--- config.mk ---
export PLATFORM = ihp-sg13g2
export DESIGN_NAME = linebuf_scheduler_flat
export DESIGN_NICKNAME = d
export VERILOG_FILES = /design/src/rtl/linebuf_scheduler_if.sv /design/src/rtl/linebuf_scheduler.sv /design/src/flat_wrapper.sv
export SDC_FILE = /design/constraint.sdc
export NUM_CORES = 1
export LEC_CHECK = 0
export BUFFER_PORTS_ARGS = -buffer_cell sg13g2_buf_2
export CORE_MARGIN = 20
export CORE_UTILIZATION = 50
export CTS_CLUSTER_SIZE = 4
export DETAILED_ROUTE_END_ITERATION = 8
export HOLD_SLACK_MARGIN = 0.03
export PLACE_DENSITY = 0.85
export SKIP_LAST_GASP = 1
export SYNTH_ARGS = -nofsm -noshare
export SYNTH_HDL_FRONTEND = slang
export SYNTH_SLANG_ARGS = --single-unit
--- constraint.sdc ---
create_clock -name masterclk -period 3.94 [get_ports masterclk]
set_input_delay 0.394 -clock masterclk [delete_from_list [all_inputs] [get_ports masterclk]]
set_output_delay 0.394 -clock masterclk [all_outputs]
set_load 0.01 [all_outputs]
--- src/rtl/linebuf_scheduler_if.sv ---
// linebuf_scheduler_if
//   Pixel-side bundle of the line buffer scheduler: the input writer stream
//   and the output fetch handshake.
//   master : video input / VGA doubler side (drives strobes, takes fetched data)
//   slave  : linebuf_scheduler
//   Signals:
//     wr_valid, wr_data             input pixel strobe and pixel {b[1:0],g[2:0],r[2:0]}
//     rd_line_start                 start of next output line pass
//     rd_req                        fetch next pixel of current pass
//     rd_data, rd_data_valid        fetched pixel and its qualifier
//     line_avail                    a line is ready for its next pass
interface linebuf_scheduler_if #(
    parameter int DATA_W = 8
);
    logic              wr_valid;
    logic [DATA_W-1:0] wr_data;
    logic              rd_line_start;
    logic              rd_req;
    logic [DATA_W-1:0] rd_data;
    logic              rd_data_valid;
    logic              line_avail;

    modport master (
        output wr_valid, wr_data, rd_line_start, rd_req,
        input  rd_data, rd_data_valid, line_avail
    );

    modport slave (
        input  wr_valid, wr_data, rd_line_start, rd_req,
        output rd_data, rd_data_valid, line_avail
    );
endinterface

--- src/rtl/linebuf_scheduler.sv ---
// linebuf_scheduler
//   Ping-pong line buffer sequencer between the Donkey Kong video input and
//   the VGA frame doubler. Owns one single-port line RAM split into two banks,
//   arbitrates that port between the pixel writer (via a 1-deep skid) and the
//   output fetcher (via a 1-deep pending request), replays each stored line
//   LINE_REPEAT times, and keeps sticky overrun/underrun flags.
//   Ports:
//     masterclk    system clock, rising edge
//     rst          asynchronous active-high reset
//     px           pixel write / fetch bundle (linebuf_scheduler_if.slave)
//     ram_we       RAM write enable
//     ram_addr     {bank, pixel address}
//     ram_wdata    RAM write data
//     ram_rdata    RAM read data, synchronous with 1-cycle latency
//     clear_err    clears sticky error flags (a same-cycle set wins)
//     overrun      sticky: an input pixel was dropped
//     underrun     sticky: a fetch or line start found no line ready
module linebuf_scheduler #(
    parameter int LINE_WIDTH  = 256,
    parameter int DATA_W      = 8,
    parameter int LINE_REPEAT = 2,
    parameter int ADDR_W      = $clog2(LINE_WIDTH)
) (
    input  logic               masterclk,
    input  logic               rst,
    linebuf_scheduler_if.slave px,
    output logic               ram_we,
    output logic [ADDR_W:0]    ram_addr,
    output logic [DATA_W-1:0]  ram_wdata,
    input  logic [DATA_W-1:0]  ram_rdata,
    input  logic               clear_err,
    output logic               overrun,
    output logic               underrun
);
    localparam int PASS_W = (LINE_REPEAT > 1) ? $clog2(LINE_REPEAT) : 1;
    localparam logic [ADDR_W-1:0] LAST_PIX  = ADDR_W'(LINE_WIDTH - 1);
    localparam logic [PASS_W-1:0] LAST_PASS = PASS_W'(LINE_REPEAT - 1);

    localparam logic [1:0] ST_EMPTY = 2'd0;
    localparam logic [1:0] ST_FILL  = 2'd1;
    localparam logic [1:0] ST_FULL  = 2'd2;
    localparam logic [1:0] ST_DRAIN = 2'd3;

    localparam logic GNT_READ  = 1'b0;
    localparam logic GNT_WRITE = 1'b1;

    logic [1:0]        bank_st   [2];
    logic [1:0]        bank_st_n [2];
    logic              wb, wb_n, rb, rb_n;
    logic [ADDR_W-1:0] wr_ptr, wr_ptr_n, rd_ptr, rd_ptr_n;
    logic [PASS_W-1:0] pass_cnt, pass_cnt_n;
    logic              pass_act, pass_act_n;
    logic              skid_v, skid_v_n;
    logic [ADDR_W:0]   skid_addr, skid_addr_n;
    logic [DATA_W-1:0] skid_data, skid_data_n;
    logic              rd_pend, rd_pend_n;
    logic              last_grant, last_grant_n;
    logic              rd_vld_q, rd_vld_n;
    logic              rd_from_ram_q, rd_from_ram_n;
    logic              set_ovr, set_udr;

    logic              rd_active;
    logic              rd_ram;
    logic              rd_empty_srv;
    logic              gnt_w, gnt_r;

    // A pass is active only while the read bank drains and a line start has
    // opened the current pass.
    assign rd_active    = (bank_st[rb] == ST_DRAIN) && pass_act;
    assign rd_ram       = rd_pend && rd_active;
    // Pending fetch with no active pass is answered with zero data, no RAM use.
    assign rd_empty_srv = rd_pend && !rd_active;

    always_comb begin
        gnt_w = 1'b0;
        gnt_r = 1'b0;
        if (skid_v && rd_ram) begin
            gnt_r = (last_grant == GNT_WRITE);
            gnt_w = (last_grant == GNT_READ);
        end else begin
            gnt_w = skid_v;
            gnt_r = rd_ram;
        end
    end

    assign ram_we    = gnt_w;
    assign ram_addr  = gnt_w ? skid_addr : (gnt_r ? {rb, rd_ptr} : '0);
    assign ram_wdata = gnt_w ? skid_data : '0;

    assign px.rd_data_valid = rd_vld_q;
    assign px.rd_data       = rd_from_ram_q ? ram_rdata : '0;
    assign px.line_avail    = (bank_st[rb] == ST_FULL) ||
                              ((bank_st[rb] == ST_DRAIN) && !pass_act);

    // Write acceptance, read progress and line start are applied in that
    // order on the *_n copies, so a line start landing on the cycle a pass
    // ends acts on the already-advanced read bank.
    always_comb begin
        bank_st_n     = bank_st;
        wb_n          = wb;
        rb_n          = rb;
        wr_ptr_n      = wr_ptr;
        rd_ptr_n      = rd_ptr;
        pass_cnt_n    = pass_cnt;
        pass_act_n    = pass_act;
        skid_v_n      = skid_v && !gnt_w;
        skid_addr_n   = skid_addr;
        skid_data_n   = skid_data;
        // A request arriving while one is still held merges into it.
        rd_pend_n     = (rd_pend && rd_active && !gnt_r) || px.rd_req;
        last_grant_n  = gnt_w ? GNT_WRITE : (gnt_r ? GNT_READ : last_grant);
        rd_vld_n      = gnt_r || rd_empty_srv;
        rd_from_ram_n = gnt_r;
        set_ovr       = 1'b0;
        set_udr       = rd_empty_srv;

        if (px.wr_valid) begin
            // Skid may take a new pixel if it is empty or draining this cycle.
            if ((bank_st[wb] == ST_FULL) || (bank_st[wb] == ST_DRAIN) ||
                (skid_v && !gnt_w)) begin
                set_ovr = 1'b1;
            end else begin
                skid_v_n    = 1'b1;
                skid_addr_n = {wb, wr_ptr};
                skid_data_n = px.wr_data;
                if (bank_st[wb] == ST_EMPTY) begin
                    bank_st_n[wb] = ST_FILL;
                end
                if (wr_ptr == LAST_PIX) begin
                    bank_st_n[wb] = ST_FULL;
                    wb_n          = ~wb;
                    wr_ptr_n      = '0;
                end else begin
                    wr_ptr_n = wr_ptr + 1'b1;
                end
            end
        end

        if (gnt_r) begin
            if (rd_ptr == LAST_PIX) begin
                rd_ptr_n   = '0;
                pass_act_n = 1'b0;
                if (pass_cnt != LAST_PASS) begin
                    pass_cnt_n = pass_cnt + 1'b1;
                end else begin
                    bank_st_n[rb] = ST_EMPTY;
                    rb_n          = ~rb;
                    pass_cnt_n    = '0;
                end
            end else begin
                rd_ptr_n = rd_ptr + 1'b1;
            end
        end

        if (px.rd_line_start) begin
            if (bank_st_n[rb_n] == ST_FULL) begin
                bank_st_n[rb_n] = ST_DRAIN;
                pass_cnt_n      = '0;
                rd_ptr_n        = '0;
                pass_act_n      = 1'b1;
            end else if (bank_st_n[rb_n] == ST_DRAIN) begin
                // Opens the next pass, or restarts the current one from 0.
                rd_ptr_n   = '0;
                pass_act_n = 1'b1;
            end else begin
                set_udr = 1'b1;
            end
        end
    end

    always_ff @(posedge masterclk or posedge rst) begin
        if (rst) begin
            bank_st[0]    <= ST_EMPTY;
            bank_st[1]    <= ST_EMPTY;
            wb            <= 1'b0;
            rb            <= 1'b0;
            wr_ptr        <= '0;
            rd_ptr        <= '0;
            pass_cnt      <= '0;
            pass_act      <= 1'b0;
            skid_v        <= 1'b0;
            skid_addr     <= '0;
            skid_data     <= '0;
            rd_pend       <= 1'b0;
            last_grant    <= GNT_READ;
            rd_vld_q      <= 1'b0;
            rd_from_ram_q <= 1'b0;
            overrun       <= 1'b0;
            underrun      <= 1'b0;
        end else begin
            bank_st       <= bank_st_n;
            wb            <= wb_n;
            rb            <= rb_n;
            wr_ptr        <= wr_ptr_n;
            rd_ptr        <= rd_ptr_n;
            pass_cnt      <= pass_cnt_n;
            pass_act      <= pass_act_n;
            skid_v        <= skid_v_n;
            skid_addr     <= skid_addr_n;
            skid_data     <= skid_data_n;
            rd_pend       <= rd_pend_n;
            last_grant    <= last_grant_n;
            rd_vld_q      <= rd_vld_n;
            rd_from_ram_q <= rd_from_ram_n;
            if (set_ovr) begin
                overrun <= 1'b1;
            end else if (clear_err) begin
                overrun <= 1'b0;
            end
            if (set_udr) begin
                underrun <= 1'b1;
            end else if (clear_err) begin
                underrun <= 1'b0;
            end
        end
    end
endmodule
--- src/flat_wrapper.sv ---
// flat-port wrapper written by rule: the top's interface ports become plain ports
module linebuf_scheduler_flat 
#(
    parameter int LINE_WIDTH  = 256,
    parameter int DATA_W      = 8,
    parameter int LINE_REPEAT = 2,
    parameter int ADDR_W      = $clog2(LINE_WIDTH)
)
  (masterclk, rst, ram_we, ram_addr, ram_wdata, ram_rdata, clear_err, overrun, underrun, px_wr_valid, px_wr_data, px_rd_line_start, px_rd_req, px_rd_data, px_rd_data_valid, px_line_avail);
  linebuf_scheduler_if #(.DATA_W(DATA_W)) px_i ();
  input  logic masterclk;
  input  logic rst;
  output logic ram_we;
  output logic [ADDR_W:0] ram_addr;
  output logic [DATA_W-1:0] ram_wdata;
  input  logic [DATA_W-1:0] ram_rdata;
  input  logic clear_err;
  output logic overrun;
  output logic underrun;
  input wire logic [$bits(px_i.wr_valid)-1:0] px_wr_valid;
  input wire logic [$bits(px_i.wr_data)-1:0] px_wr_data;
  input wire logic [$bits(px_i.rd_line_start)-1:0] px_rd_line_start;
  input wire logic [$bits(px_i.rd_req)-1:0] px_rd_req;
  output wire logic [$bits(px_i.rd_data)-1:0] px_rd_data;
  output wire logic [$bits(px_i.rd_data_valid)-1:0] px_rd_data_valid;
  output wire logic [$bits(px_i.line_avail)-1:0] px_line_avail;
  assign px_i.wr_valid = px_wr_valid;
  assign px_i.wr_data = px_wr_data;
  assign px_i.rd_line_start = px_rd_line_start;
  assign px_i.rd_req = px_rd_req;
  assign px_rd_data = px_i.rd_data;
  assign px_rd_data_valid = px_i.rd_data_valid;
  assign px_line_avail = px_i.line_avail;
  linebuf_scheduler #(.LINE_WIDTH(LINE_WIDTH), .DATA_W(DATA_W), .LINE_REPEAT(LINE_REPEAT), .ADDR_W(ADDR_W)) u_core (.masterclk(masterclk), .rst(rst), .px(px_i), .ram_we(ram_we), .ram_addr(ram_addr), .ram_wdata(ram_wdata), .ram_rdata(ram_rdata), .clear_err(clear_err), .overrun(overrun), .underrun(underrun));
endmodule
# Word level (Yosys, flattened, before mapping)
# Cells that the tools add are included.
# totals
reg_bits	48
out_inout_bits	30
elab_cells	138
# op_classes
add_sub_neg	3
order_cmp	6
eq_ne	8
n_mux	63
n_bitwise	16
n_reduce_logical	25
# ops
operator	n
$mux 8	8
$mux 4	11
$mux 1	27
$mux 2	12
$mux 9	2
$add 8x1->8 const B	2
$eq 8x8->1 const B	2
$eq 2x2->1 const B	6
$logic_and 1x1->1	10
$demux 2 s1	3
$ge 2x2->1 const B	3
$lt 2x1->1 const B	3
$not 1->2	3
$reduce_bool 2->1	3
$logic_or 1x1->1	5
$and 2x2->2	2
$and 4x4->4	1
$logic_not 1->1	4
$not 1->1	4
$not 2->2	2
$not 4->4	1
$or 2x2->2	2
$or 4x4->4	1
$reduce_and 3->1	1
other kinds (3)	3

# Depth between registers and ports, before layout
# Gate-level depths: netlist of run 1.
# logic_depth
ltp_word	30
mapped_depth	8
ltp_nobuf	7

# Worst setup path before layout of run 1
# Ideal clock, no wire load.
# synth_timing
path_kind	flip-flop to output port
start	register u_core.rb
end	output port ram_addr[7]
arrival_time_ns	1.075
path_slack_ns	2.471
path_stages_with_launch	7
n_path_buf	1
path_cell_list	dfrbpq_1 nand3b_1 a21oi_2 a21oi_1 buf_1 a22oi_1 inv_1
# synth_rtl
element	line_no	text
start, declared	linebuf_scheduler.sv:49	logic wb, wb_n, rb, rb_n;
start signal, assigned	linebuf_scheduler.sv:193	rb <= rb_n;
$not 1->2 (not written as such)	linebuf_scheduler.sv:69	assign rd_active = (bank_st[rb] == ST_DRAIN) && pass_act;
$mux 2 (not written as such) (3 in series)	linebuf_scheduler.sv:69	
$eq 2x2->1	linebuf_scheduler.sv:69	
$logic_and 1x1->1	linebuf_scheduler.sv:69	
$logic_and 1x1->1	linebuf_scheduler.sv:70	assign rd_ram = rd_pend && rd_active;
$logic_and 1x1->1	linebuf_scheduler.sv:77	if (skid_v && rd_ram) begin
$mux 1	linebuf_scheduler.sv:77	
net ram_we	flat_wrapper.sv:13	output logic ram_we;
$mux 9	linebuf_scheduler.sv:87	assign ram_addr = gnt_w ? skid_addr : (gnt_r ? {rb, rd_ptr} : '0);
end, declared	flat_wrapper.sv:14	output logic [ADDR_W:0] ram_addr;
# The timed path passes the listed nets, and every way through them passes these cells. The select of a mux whose other input is x is not followed.

# Final worst setup path of run 1
# layout_timing
start	register u_core.rb
end	output port ram_addr[1]
# layout_between
elab_chain_cells	11
# layout_lines
element	line_no
$not 1->2 (not written as such) *	linebuf_scheduler.sv:69
$mux 2 (not written as such) * (3 in series)	linebuf_scheduler.sv:69
$eq 2x2->1 *	linebuf_scheduler.sv:69
$logic_and 1x1->1 *	linebuf_scheduler.sv:69
$logic_and 1x1->1 *	linebuf_scheduler.sv:70
$logic_and 1x1->1	linebuf_scheduler.sv:77
$mux 1	linebuf_scheduler.sv:77
$mux 9	linebuf_scheduler.sv:87
$mux 9 *	linebuf_scheduler.sv:87
# Every way passes the cells marked *; elsewhere a longest branch is shown, timed or not. The select of a mux whose other input is x is not followed.

==> flow_metrics.py, run 1 <==
metrics = {
    "finish": {
        "multi_input_area_um2": 1700,
        "fin_nets": 317,
        "insertedDiodeCount": 0,
        "final_cells": 293,
        "stdcell_area_um2": 4850,
        "post-route-util_pct": 60.9,
        "seq_area_um2": 2350,
        "drive_gt1_share_pct": 21.8,
        "fillers": 421,
        "syn2layout_area_growth_pct": 15.0,
    },
    "clock_network": {
        "h-tree-depth": 3,
        "clock-sinks": 48,
        "cts_resized": 0,
        "numCtsBuffers": 9,
        "cts_root_buf": "buf_4",
        "clk_pin_slew_ns": 0.04,
        "clock_latency_ns": 0.23,
        "cts_setup_buffers": 0,
        "hold_buffers": 0,
        "clk_path_buf_depth": 2,
        "cts_tree": "built",
    },
    "setup_path": {
        "r2r_cells": 8,
        "setup.worst_path.end_class": "primary output",
        "arrival_ns": 1.64,
        "r2r_setup_slack_ns": 2.17,
        "start_kind": "flip-flop",
        "r2r_start": "u_core.rb",
        "r2r-end": "u_core.skid_data[6]",
        "worst-endpoint-required_ns": 3.55,
        "crit_type": "flip-flop to primary output",
        "crit_fanout": 8,
    },
    "sta": {
        "drv_fanout": 0,
        "max_slew_margin_pct": 84.5,
        "setup_viol": 0,
        "fin_tns_setup_ns": 0,
        "rsz0062_at_grt": "no",
        "fin_skew_ns": 0.00278,
        "fin_ws_ns": 1.91,
        "max_clock_freq_mhz": 493,
        "slew_violations": 0,
        "worst_pin_slew_ns": 0.389,
        "hold_violations": 0,
        "period_share_pct": 51.5,
        "min_period_ns": 2.03,
        "fin_hold_ws_ns": 0.295,
    },
    "floorplanning": {
        "std_cell_rows": 23,
        "core_um2": 7970,
        "num_tap_cells": 0,
        "io_pins": 52,
        "die_w_um": 132,
        "dieArea_um2": 17400,
        "initial_utilization_pct": 52.9,
        "die_h_um": 132,
    },
    "synth": {
        "synth_top_area_share_pct": 55.7,
        "yosysTopAreaCell": "dfrbpq_1",
        "synth_fp_nets": 247,
        "yosysSeqAreaShare_pct": 55.7,
        "syn-cell-area_um2": 4220,
        "syn_avg_cell_area_um2": 18.7,
        "syn_inst": 225,
        "synth.top_cells.by_area": "dfrbpq_1 56%, mux2_1 8.2%, and2_1 4.3%",
        "synth_cell_types": 26,
        "yosys_most_used_dff": "dfrbpq_1",
        "synthMostInstantiatedCell": "dfrbpq_1",
        "synth-seq-cells": 48,
        "yosysWarnings": 1,
        "yosys-top-cells-count": "48 x dfrbpq_1, 21 x inv_1, 20 x and2_1, 19 x mux2_1, 16 x nor2_1",
    },
    "placed_design": {
        "placedCellCount": 284,
        "io_buffers": 51,
        "hpwl_mm": 6.05,
        "place.gp.congestion": 0.583,
        "dpl-instance-area_um2": 4720,
        "dp_slack_ns": 2.17,
    },
    "grt": {
        "grtUsageTotal_pct": 6.00,
        "grt.busiest_layer": "Metal2",
        "grt_first_pass_wirelength_mm": 11.6,
        "grt_max_degree": 9,
        "grt_util_metal4_pct": 0,
        "grt_util_metal2_pct": 15.6,
        "grt_pass1_vias": 1813,
        "grt_use_metal3_pct": 9.26,
        "grt_overflow_total": 0,
        "antenna_found_initial": 0,
    },
    "worst_hold_path": {
        "whs_endpoint": "u_core.wr_ptr[7]",
        "holdCritPathClass": "flip-flop to flip-flop",
        "hold_start": "u_core.wr_ptr[7]",
        "min_path_cells": 1,
    },
    "drt": {
        "drt_wl_total_mm": 7.48,
        "firstDrtPassIters": 4,
        "antenna_left": 0,
        "num_vias": 1736,
        "drc": 0,
        "vias_per_cell": 5.92,
        "wl_per_cell_um": 25.5,
        "dr.first_iter.drc_count": 73,
    },
    "power": {
        "p_total_mw": 1.07,
        "p_per_area_nw_per_um2": 220,
        "vdd_drop_max_mv": 1.52,
        "p_leak_nw": 220,
    },
    "flow_run": {
        "maxCapViolations": 0,
    },
    "outcome": {
        "outcome": "finished, final reports clean",
    },
}
==> worst max-delay path by stage <==
stage	startpoint	end	slack (ns)	cells past startpoint
CTS	u_core.rb	ram_addr[1]	1.91	7
floorplan	u_core.rb	ram_addr[7]	2.47	6
detailed placement	u_core.rb	ram_addr[1]	2.17	7
finish	u_core.rb	ram_addr[1]	1.91	7
global placement	u_core.rb	u_core.skid_data[6]	2.22	8
global route	u_core.rb	ram_addr[3]	1.77	8
==> where the power goes <==
part           switching [mW]  internal [mW]
sequential             0.0412          0.734
clock                  0.0979         0.0839
combinational          0.0466         0.0638
==> flip-flops by register name, indices dropped and copies added (netlist names) <==
name,flops
u_core.rd_ptr,8
u_core.rd_pend,1
u_core.rb,1
u_core.last_grant,1
u_core.skid_data,8
u_core.skid_v,1
u_core.overrun,1
u_core.pass_cnt,1
u_core.rd_from_ram_q,1
u_core.px.rd_data_valid,1
u_core.wr_ptr,8
u_core.wb,1
u_core.bank_st,4
u_core.skid_addr,9
u_core.underrun,1
u_core.pass_act,1
==> kinds of logic (layout without fill, tap and decap cells) <==
kind of cell	Yosys count	in the layout	share of synthesized area, %
AND/OR/NAND/NOR	74	74	15.9
multiplexers	19	19	8.17
buffers and inverters	26	94	4.00
AO/OA/AOI/OAI	39	39	9.67
XOR/XNOR	19	19	6.54
flip-flops	48	48	55.7
==> critical path: stages (launching register included) <==
cell and delay [ns]:
dfrbpq_1 0.24, nand3b_1 0.22, a21o_1 0.19, nor2_1 0.32, buf_1 0.22, a22oi_1 0.08, inv_1 0.05, buf_2 0.09
==> cells in the final DEF (no fill, tap or decap), types with 9 or more instances in the layout <==
cell type and instances:
buf_2 51, dfrbpq_1 48, inv_1 21, and2_1 20, mux2_1 19, nor2_1 16, buf_1 13, a21oi_1 12
xor2_1 11, nand2_1 9, o21ai_1 9, a22oi_1 9, buf_4 9
==> metal layers <==
metal	vias to the layer above	wire length [µm]	part of all wire [%]
Metal5	-	15	0.20
Metal4	2	162	2.2
Metal3	23	3360	45
Metal2	779	3940	53
Metal1	932	-	-
==> cell type report <==
class	count	share of cell area (%)
clock buffers	9	2.69
inverters	21	2.36
flip-flops and latches	48	48.5
multi-input cells	151	35.0
repair buffers	64	11.5
(Power assumes the default switching activity.)
==> run 2, diff against run 1 <==
==> constraint.sdc (replaced) <==
create_clock -name masterclk -period 1.9 [get_ports masterclk]
set_input_delay 0.19 -clock masterclk [delete_from_list [all_inputs] [get_ports masterclk]]
set_output_delay 0.19 -clock masterclk [all_outputs]
set_load 0.01 [all_outputs]
==> flow_metrics.py, run 2 (same netlist as run 1, synthesis figures left out) <==
metrics = {
    "sta": {
        "fin_ws_ns": 0.206,
        "setup_viol": 0,
        "drv_fanout": 0,
        "max_clock_freq_mhz": 590,
        "min_period_ns": 1.69,
        "fin_tns_setup_ns": 0,
        "period_share_pct": 89.1,
        "fin_skew_ns": 0.00344,
        "slew_violations": 0,
        "max_slew_margin_pct": 89.8,
        "worst_pin_slew_ns": 0.256,
        "hold_violations": 0,
        "rsz0062_at_grt": "no",
    },
    "floorplanning": {
        "initial_utilization_pct": 52.9,
        "io_pins": 52,
        "die_w_um": 132,
        "core_um2": 7970,
        "num_tap_cells": 0,
        "std_cell_rows": 23,
        "die_h_um": 132,
        "dieArea_um2": 17400,
    },
    "grt": {
        "antenna_found_initial": 0,
        "grt_first_pass_wirelength_mm": 11.4,
        "grt_max_degree": 9,
        "grt_overflow_total": 0,
        "grt_pass1_vias": 1817,
        "grtUsageTotal_pct": 5.88,
    },
    "power": {
        "clkPwrFrac_pct": 16.8,
        "share_comb_of_total_power_pct": 10.7,
        "power_frac_seq_pct": 72.6,
        "p_leak_nw": 225,
        "p_per_area_nw_per_um2": 453,
        "vdd_drop_max_mv": 3.34,
        "power_switching_uw": 380,
        "sw_frac_of_total_pct": 17.2,
        "p_int_mw": 1.83,
    },
    "drt": {
        "metal3_length_mm": 3.36,
        "metal2_length_mm": 3.76,
        "dr.first_iter.drc_count": 66,
        "num_vias": 1806,
        "wl_metal4_um": 145,
        "drt_wl_total_mm": 7.28,
        "wl_per_cell_um": 24.6,
        "vias_per_cell": 6.10,
        "top_layer": "Metal5",
        "antenna_left": 0,
        "drc": 0,
        "firstDrtPassIters": 4,
    },
    "placed_design": {
        "place.gp.congestion": 0.578,
        "io_buffers": 51,
        "dp_slack_ns": 0.266,
        "hpwl_mm": 5.97,
        "placedCellCount": 287,
    },
    "setup_path": {
        "crit_chain": "nand3_1, a21o_1, nor2_1, buf_1, a22oi_1, inv_1, buf_2",
        "setup.worst_path.end_class": "primary output",
        "arrival_ns": 1.50,
        "cp_slowest_stage_delay_ns": 0.26,
        "crit_fanout": 8,
        "start_kind": "flip-flop",
        "crit_type": "flip-flop to primary output",
        "worst-endpoint-required_ns": 1.71,
        "path_buf_inv": 3,
        "cp_top_family": "simple AND/OR/NAND/NOR gates",
        "crit_cells": 7,
        "r2r_cells": 8,
        "slowest_stage": "dfrbpq_1",
    },
    "clock_network": {
        "clk_pin_slew_ns": 0.04,
        "numCtsBuffers": 9,
        "h-tree-depth": 3,
        "clock-sinks": 48,
        "cts_tree": "built",
        "hold_buffers": 0,
        "clk_path_buf_depth": 2,
        "cts_setup_buffers": 0,
        "clock_latency_ns": 0.23,
        "cts_root_buf": "buf_4",
    },
    "finish": {
        "drive_gt1_share_pct": 22.0,
        "top_register": "u_core.skid_addr",
        "final_common_cell": "buf_2",
        "largest_reg_flops": 9,
        "final_cells": 296,
        "insertedDiodeCount": 0,
        "syn2layout_area_growth_pct": 15.7,
        "fin_nets": 320,
        "fillers": 391,
        "layout_common_cells": "51 x buf_2, 48 x dfrbpq_1, 21 x inv_1",
    },
    "worst_hold_path": {
        "min_path_cells": 2,
        "holdCritPathClass": "input port to flip-flop",
    },
    "outcome": {
        "outcome": "finished, final reports clean",
    },
    "flow_run": {
        "maxCapViolations": 0,
    },
}
run 2: cell count changes in the layout (fill, tap and decap cells not counted), sizes merged:
cell,delta
buf,+3
run 2: metrics by stage:
step	total power, mW	cell area, µm²	hold slack (ns)	utilization [%]
6_report	2.21	4880	0.122	61.2
5_1_grt	2.29	4880	0.0987	61.2
4_1_cts	2.22	4870	0.113	61.1
3_5_place_dp	1.86	4740	0.282	59.5
3_3_place_gp	1.85	4740	0.280	59.5
2_1_floorplan	1.75	4220	0.264	-
run 2: final timing paths:
check	start	end	slack, ns
max	u_core.rb	ram_addr[1]	0.21
min	px_rd_req	u_core.rd_pend	0.12
max reg2reg	u_core.rb	u_core.pass_act	0.26
min reg2reg	u_core.overrun	u_core.overrun	0.29
max in group asynchronous	rst	u_core.skid_data[1]	1.10
min in group asynchronous	rst	u_core.wr_ptr[0]	0.28
run 2: repair_timing:
action | in CTS | in global routing
resized for setup | 0 | 1
endpoints found under the setup margin | 0 | 4
hold endpoints to repair | 0 | 0
run 2: area by class of cell:
cell class	instances	area [µm²]	area share [%]
clock buffer	9	131	2.68
inverter	21	114	2.34
multi-input combinational	151	1700	34.9
sequential	48	2350	48.2
timing repair buffer	67	579	11.9
run 2: worst register-to-register path, stage by stage (launching register included):
cell and delay [ns]:
dfrbpq_1 0.26, nand3_1 0.21, a21oi_2 0.14, nand3_1 0.16, xnor2_1 0.17, mux2_1 0.21
nor2_2 0.13, buf_1 0.15, a21o_1 0.09
run 2: layer usage:
layer / global-route usage (%) / vias up
Metal1: - / 949
Metal2: 14.5 / 823
Metal3: 9.62 / 32
Metal4: 0 / 2
Metal5: 0 / -
run 2: power groups by stage:
| stage | registers (mW) | logic, mW | clock network, mW |
|---|---|---|---|
| 4_1_cts | 1.60 | 0.238 | 0.379 |
| 6_report | 1.60 | 0.235 | 0.370 |
| 5_1_grt | 1.62 | 0.258 | 0.419 |
| 3_3_place_gp | 1.61 | 0.231 | 0 |
| 2_1_floorplan | 1.60 | 0.154 | 0 |
| 3_5_place_dp | 1.62 | 0.233 | 0 |
==> run 3, diff against run 2 <==
--- a/config.mk
+++ b/config.mk
@@ -7,12 +7,13 @@
 export LEC_CHECK = 0
 export BUFFER_PORTS_ARGS = -buffer_cell sg13g2_buf_2
 export CORE_MARGIN = 20
-export CORE_UTILIZATION = 50
+export CORE_UTILIZATION = 55
 export CTS_CLUSTER_SIZE = 4
 export DETAILED_ROUTE_END_ITERATION = 8
 export HOLD_SLACK_MARGIN = 0.03
-export PLACE_DENSITY = 0.85
+export PLACE_DENSITY = 0.92
 export SKIP_LAST_GASP = 1
 export SYNTH_ARGS = -nofsm -noshare
 export SYNTH_HDL_FRONTEND = slang
 export SYNTH_SLANG_ARGS = --single-unit
+export TNS_END_PERCENT = 50
==> flow_metrics.py, run 3 (same netlist as run 1, synthesis figures left out) <==
metrics = {
    "drt": {
        "antenna_left": 0,
        "firstDrtPassIters": 4,
        "wl_per_cell_um": 26.3,
        "drc": 0,
        "vias_per_cell": 6.20,
        "num_vias": 1835,
        "drt_wl_total_mm": 7.80,
        "dr.first_iter.drc_count": 51,
    },
    "setup_path": {
        "start_kind": "flip-flop",
        "crit_fanout": 8,
        "arrival_ns": 1.56,
        "crit_type": "flip-flop to primary output",
        "setup.worst_path.end_class": "primary output",
        "worst-endpoint-required_ns": 1.71,
    },
    "placed_design": {
        "place.gp.congestion": 0.502,
        "io_buffers": 51,
        "dp_slack_ns": 0.246,
        "dpl-instance-area_um2": 4740,
        "hpwl_mm": 6.20,
    },
    "power": {
        "p_total_mw": 2.23,
        "p_per_area_nw_per_um2": 457,
        "vdd_drop_max_mv": 3.03,
        "p_leak_nw": 181,
    },
    "floorplanning": {
        "initial_utilization_pct": 58.1,
        "io_pins": 52,
        "num_tap_cells": 0,
        "std_cell_rows": 22,
        "dieArea_um2": 16300,
        "core_um2": 7260,
        "die_w_um": 128,
        "die_h_um": 128,
    },
    "sta": {
        "period_share_pct": 92.0,
        "slew_violations": 0,
        "drv_fanout": 0,
        "fin_skew_ns": 0.00374,
        "max_clock_freq_mhz": 572,
        "max_slew_margin_pct": 89.9,
        "fin_ws_ns": 0.152,
        "worst_pin_slew_ns": 0.254,
        "setup_viol": 0,
        "rsz0062_at_grt": "no",
        "fin_hold_ws_ns": 0.117,
        "min_period_ns": 1.75,
        "fin_tns_setup_ns": 0,
        "hold_violations": 0,
    },
    "finish": {
        "drive_gt1_share_pct": 22.3,
        "largest_reg_flops": 9,
        "insertedDiodeCount": 0,
        "stdcell_area_um2": 4880,
        "final_common_cell": "buf_2",
        "fillers": 336,
        "fin_nets": 320,
        "top_register": "u_core.skid_addr",
        "syn2layout_area_growth_pct": 15.7,
        "layout_common_cells": "51 x buf_2, 48 x dfrbpq_1, 21 x inv_1",
    },
    "grt": {
        "antenna_found_initial": 0,
        "grtUsageTotal_pct": 6.90,
        "grt_max_degree": 9,
        "grt_overflow_total": 0,
        "grt_pass1_vias": 1873,
        "grt_first_pass_wirelength_mm": 12.3,
    },
    "clock_network": {
        "numCtsBuffers": 9,
        "cts_tree": "built",
        "clk_pin_slew_ns": 0.04,
        "clock_latency_ns": 0.23,
        "h-tree-depth": 3,
        "clock-sinks": 48,
        "hold_buffers": 0,
        "cts_root_buf": "buf_4",
        "clk_path_buf_depth": 2,
        "cts_setup_buffers": 0,
    },
    "outcome": {
        "outcome": "finished, final reports clean",
    },
    "worst_hold_path": {
        "holdCritPathClass": "input port to flip-flop",
    },
    "flow_run": {
        "maxCapViolations": 0,
    },
}
## run 3: changes by cell type in the layout (fill, tap and decap cells not counted)
cell / change
nor2_2: +1
nor2_1: -1
## run 3: worst max-delay path, cell delays in order (launching register included)
cell and delay [ns]:
dfrbpq_1 0.24, nand3b_1 0.24, a21o_1 0.22, nor2_2 0.17, buf_1 0.20, a22oi_1 0.12, inv_1 0.05, buf_2 0.09
## run 3: per-layer routing
layer | GRT usage [%] | vias to the layer above | wire length [µm]
Metal5 | 0 | - | 3
Metal4 | 0 | 2 | 308
Metal3 | 10.1 | 62 | 3300
Metal2 | 18.6 | 829 | 4190
Metal1 | - | 942 | -
## run 3: metrics by stage
stage	utilization [%]	instances
final	67.2	296
after floorplan	-	225
after global routing	67.2	296
after CTS	67.1	296
after detailed placement	65.3	287
after global placement	65.3	287
## run 3: report_power, final
| part | switching [mW] | internal [mW] | total [mW] |
|---|---|---|---|
| Combinational | 0.108 | 0.133 | 0.242 |
| Clock | 0.204 | 0.174 | 0.378 |
| Sequential | 0.0921 | 1.52 | 1.61 |
## run 3: worst paths after layout
path / from / end / slack, ns / cells after the start
min in group asynchronous: rst / u_core.wr_ptr[1] / 0.23 / 2
worst min register to register: u_core.overrun / u_core.overrun / 0.29 / 2
worst min-delay path: px_rd_req / u_core.rd_pend / 0.12 / 2
max in group asynchronous: rst / u_core.skid_data[2] / 1.16 / 4
worst max-delay path: u_core.rb / ram_addr[7] / 0.15 / 7
worst max register to register: u_core.rb / u_core.rd_ptr[1] / 0.23 / 8
## run 3: area by class of cell
type,instances,area [µm²],share of cell area (%)
Multi-Input combinational cell,151,1710,35.0
Clock buffer,9,131,2.68
Sequential cell,48,2350,48.2
Inverter,21,114,2.34
Timing Repair Buffer,67,579,11.9
## run 3: what timing repair did
action / 4_1_cts / 5_1_grt
resized for setup: 0 / 2
setup endpoints to repair: 0 / 10
endpoints found under the hold margin: 0 / 0
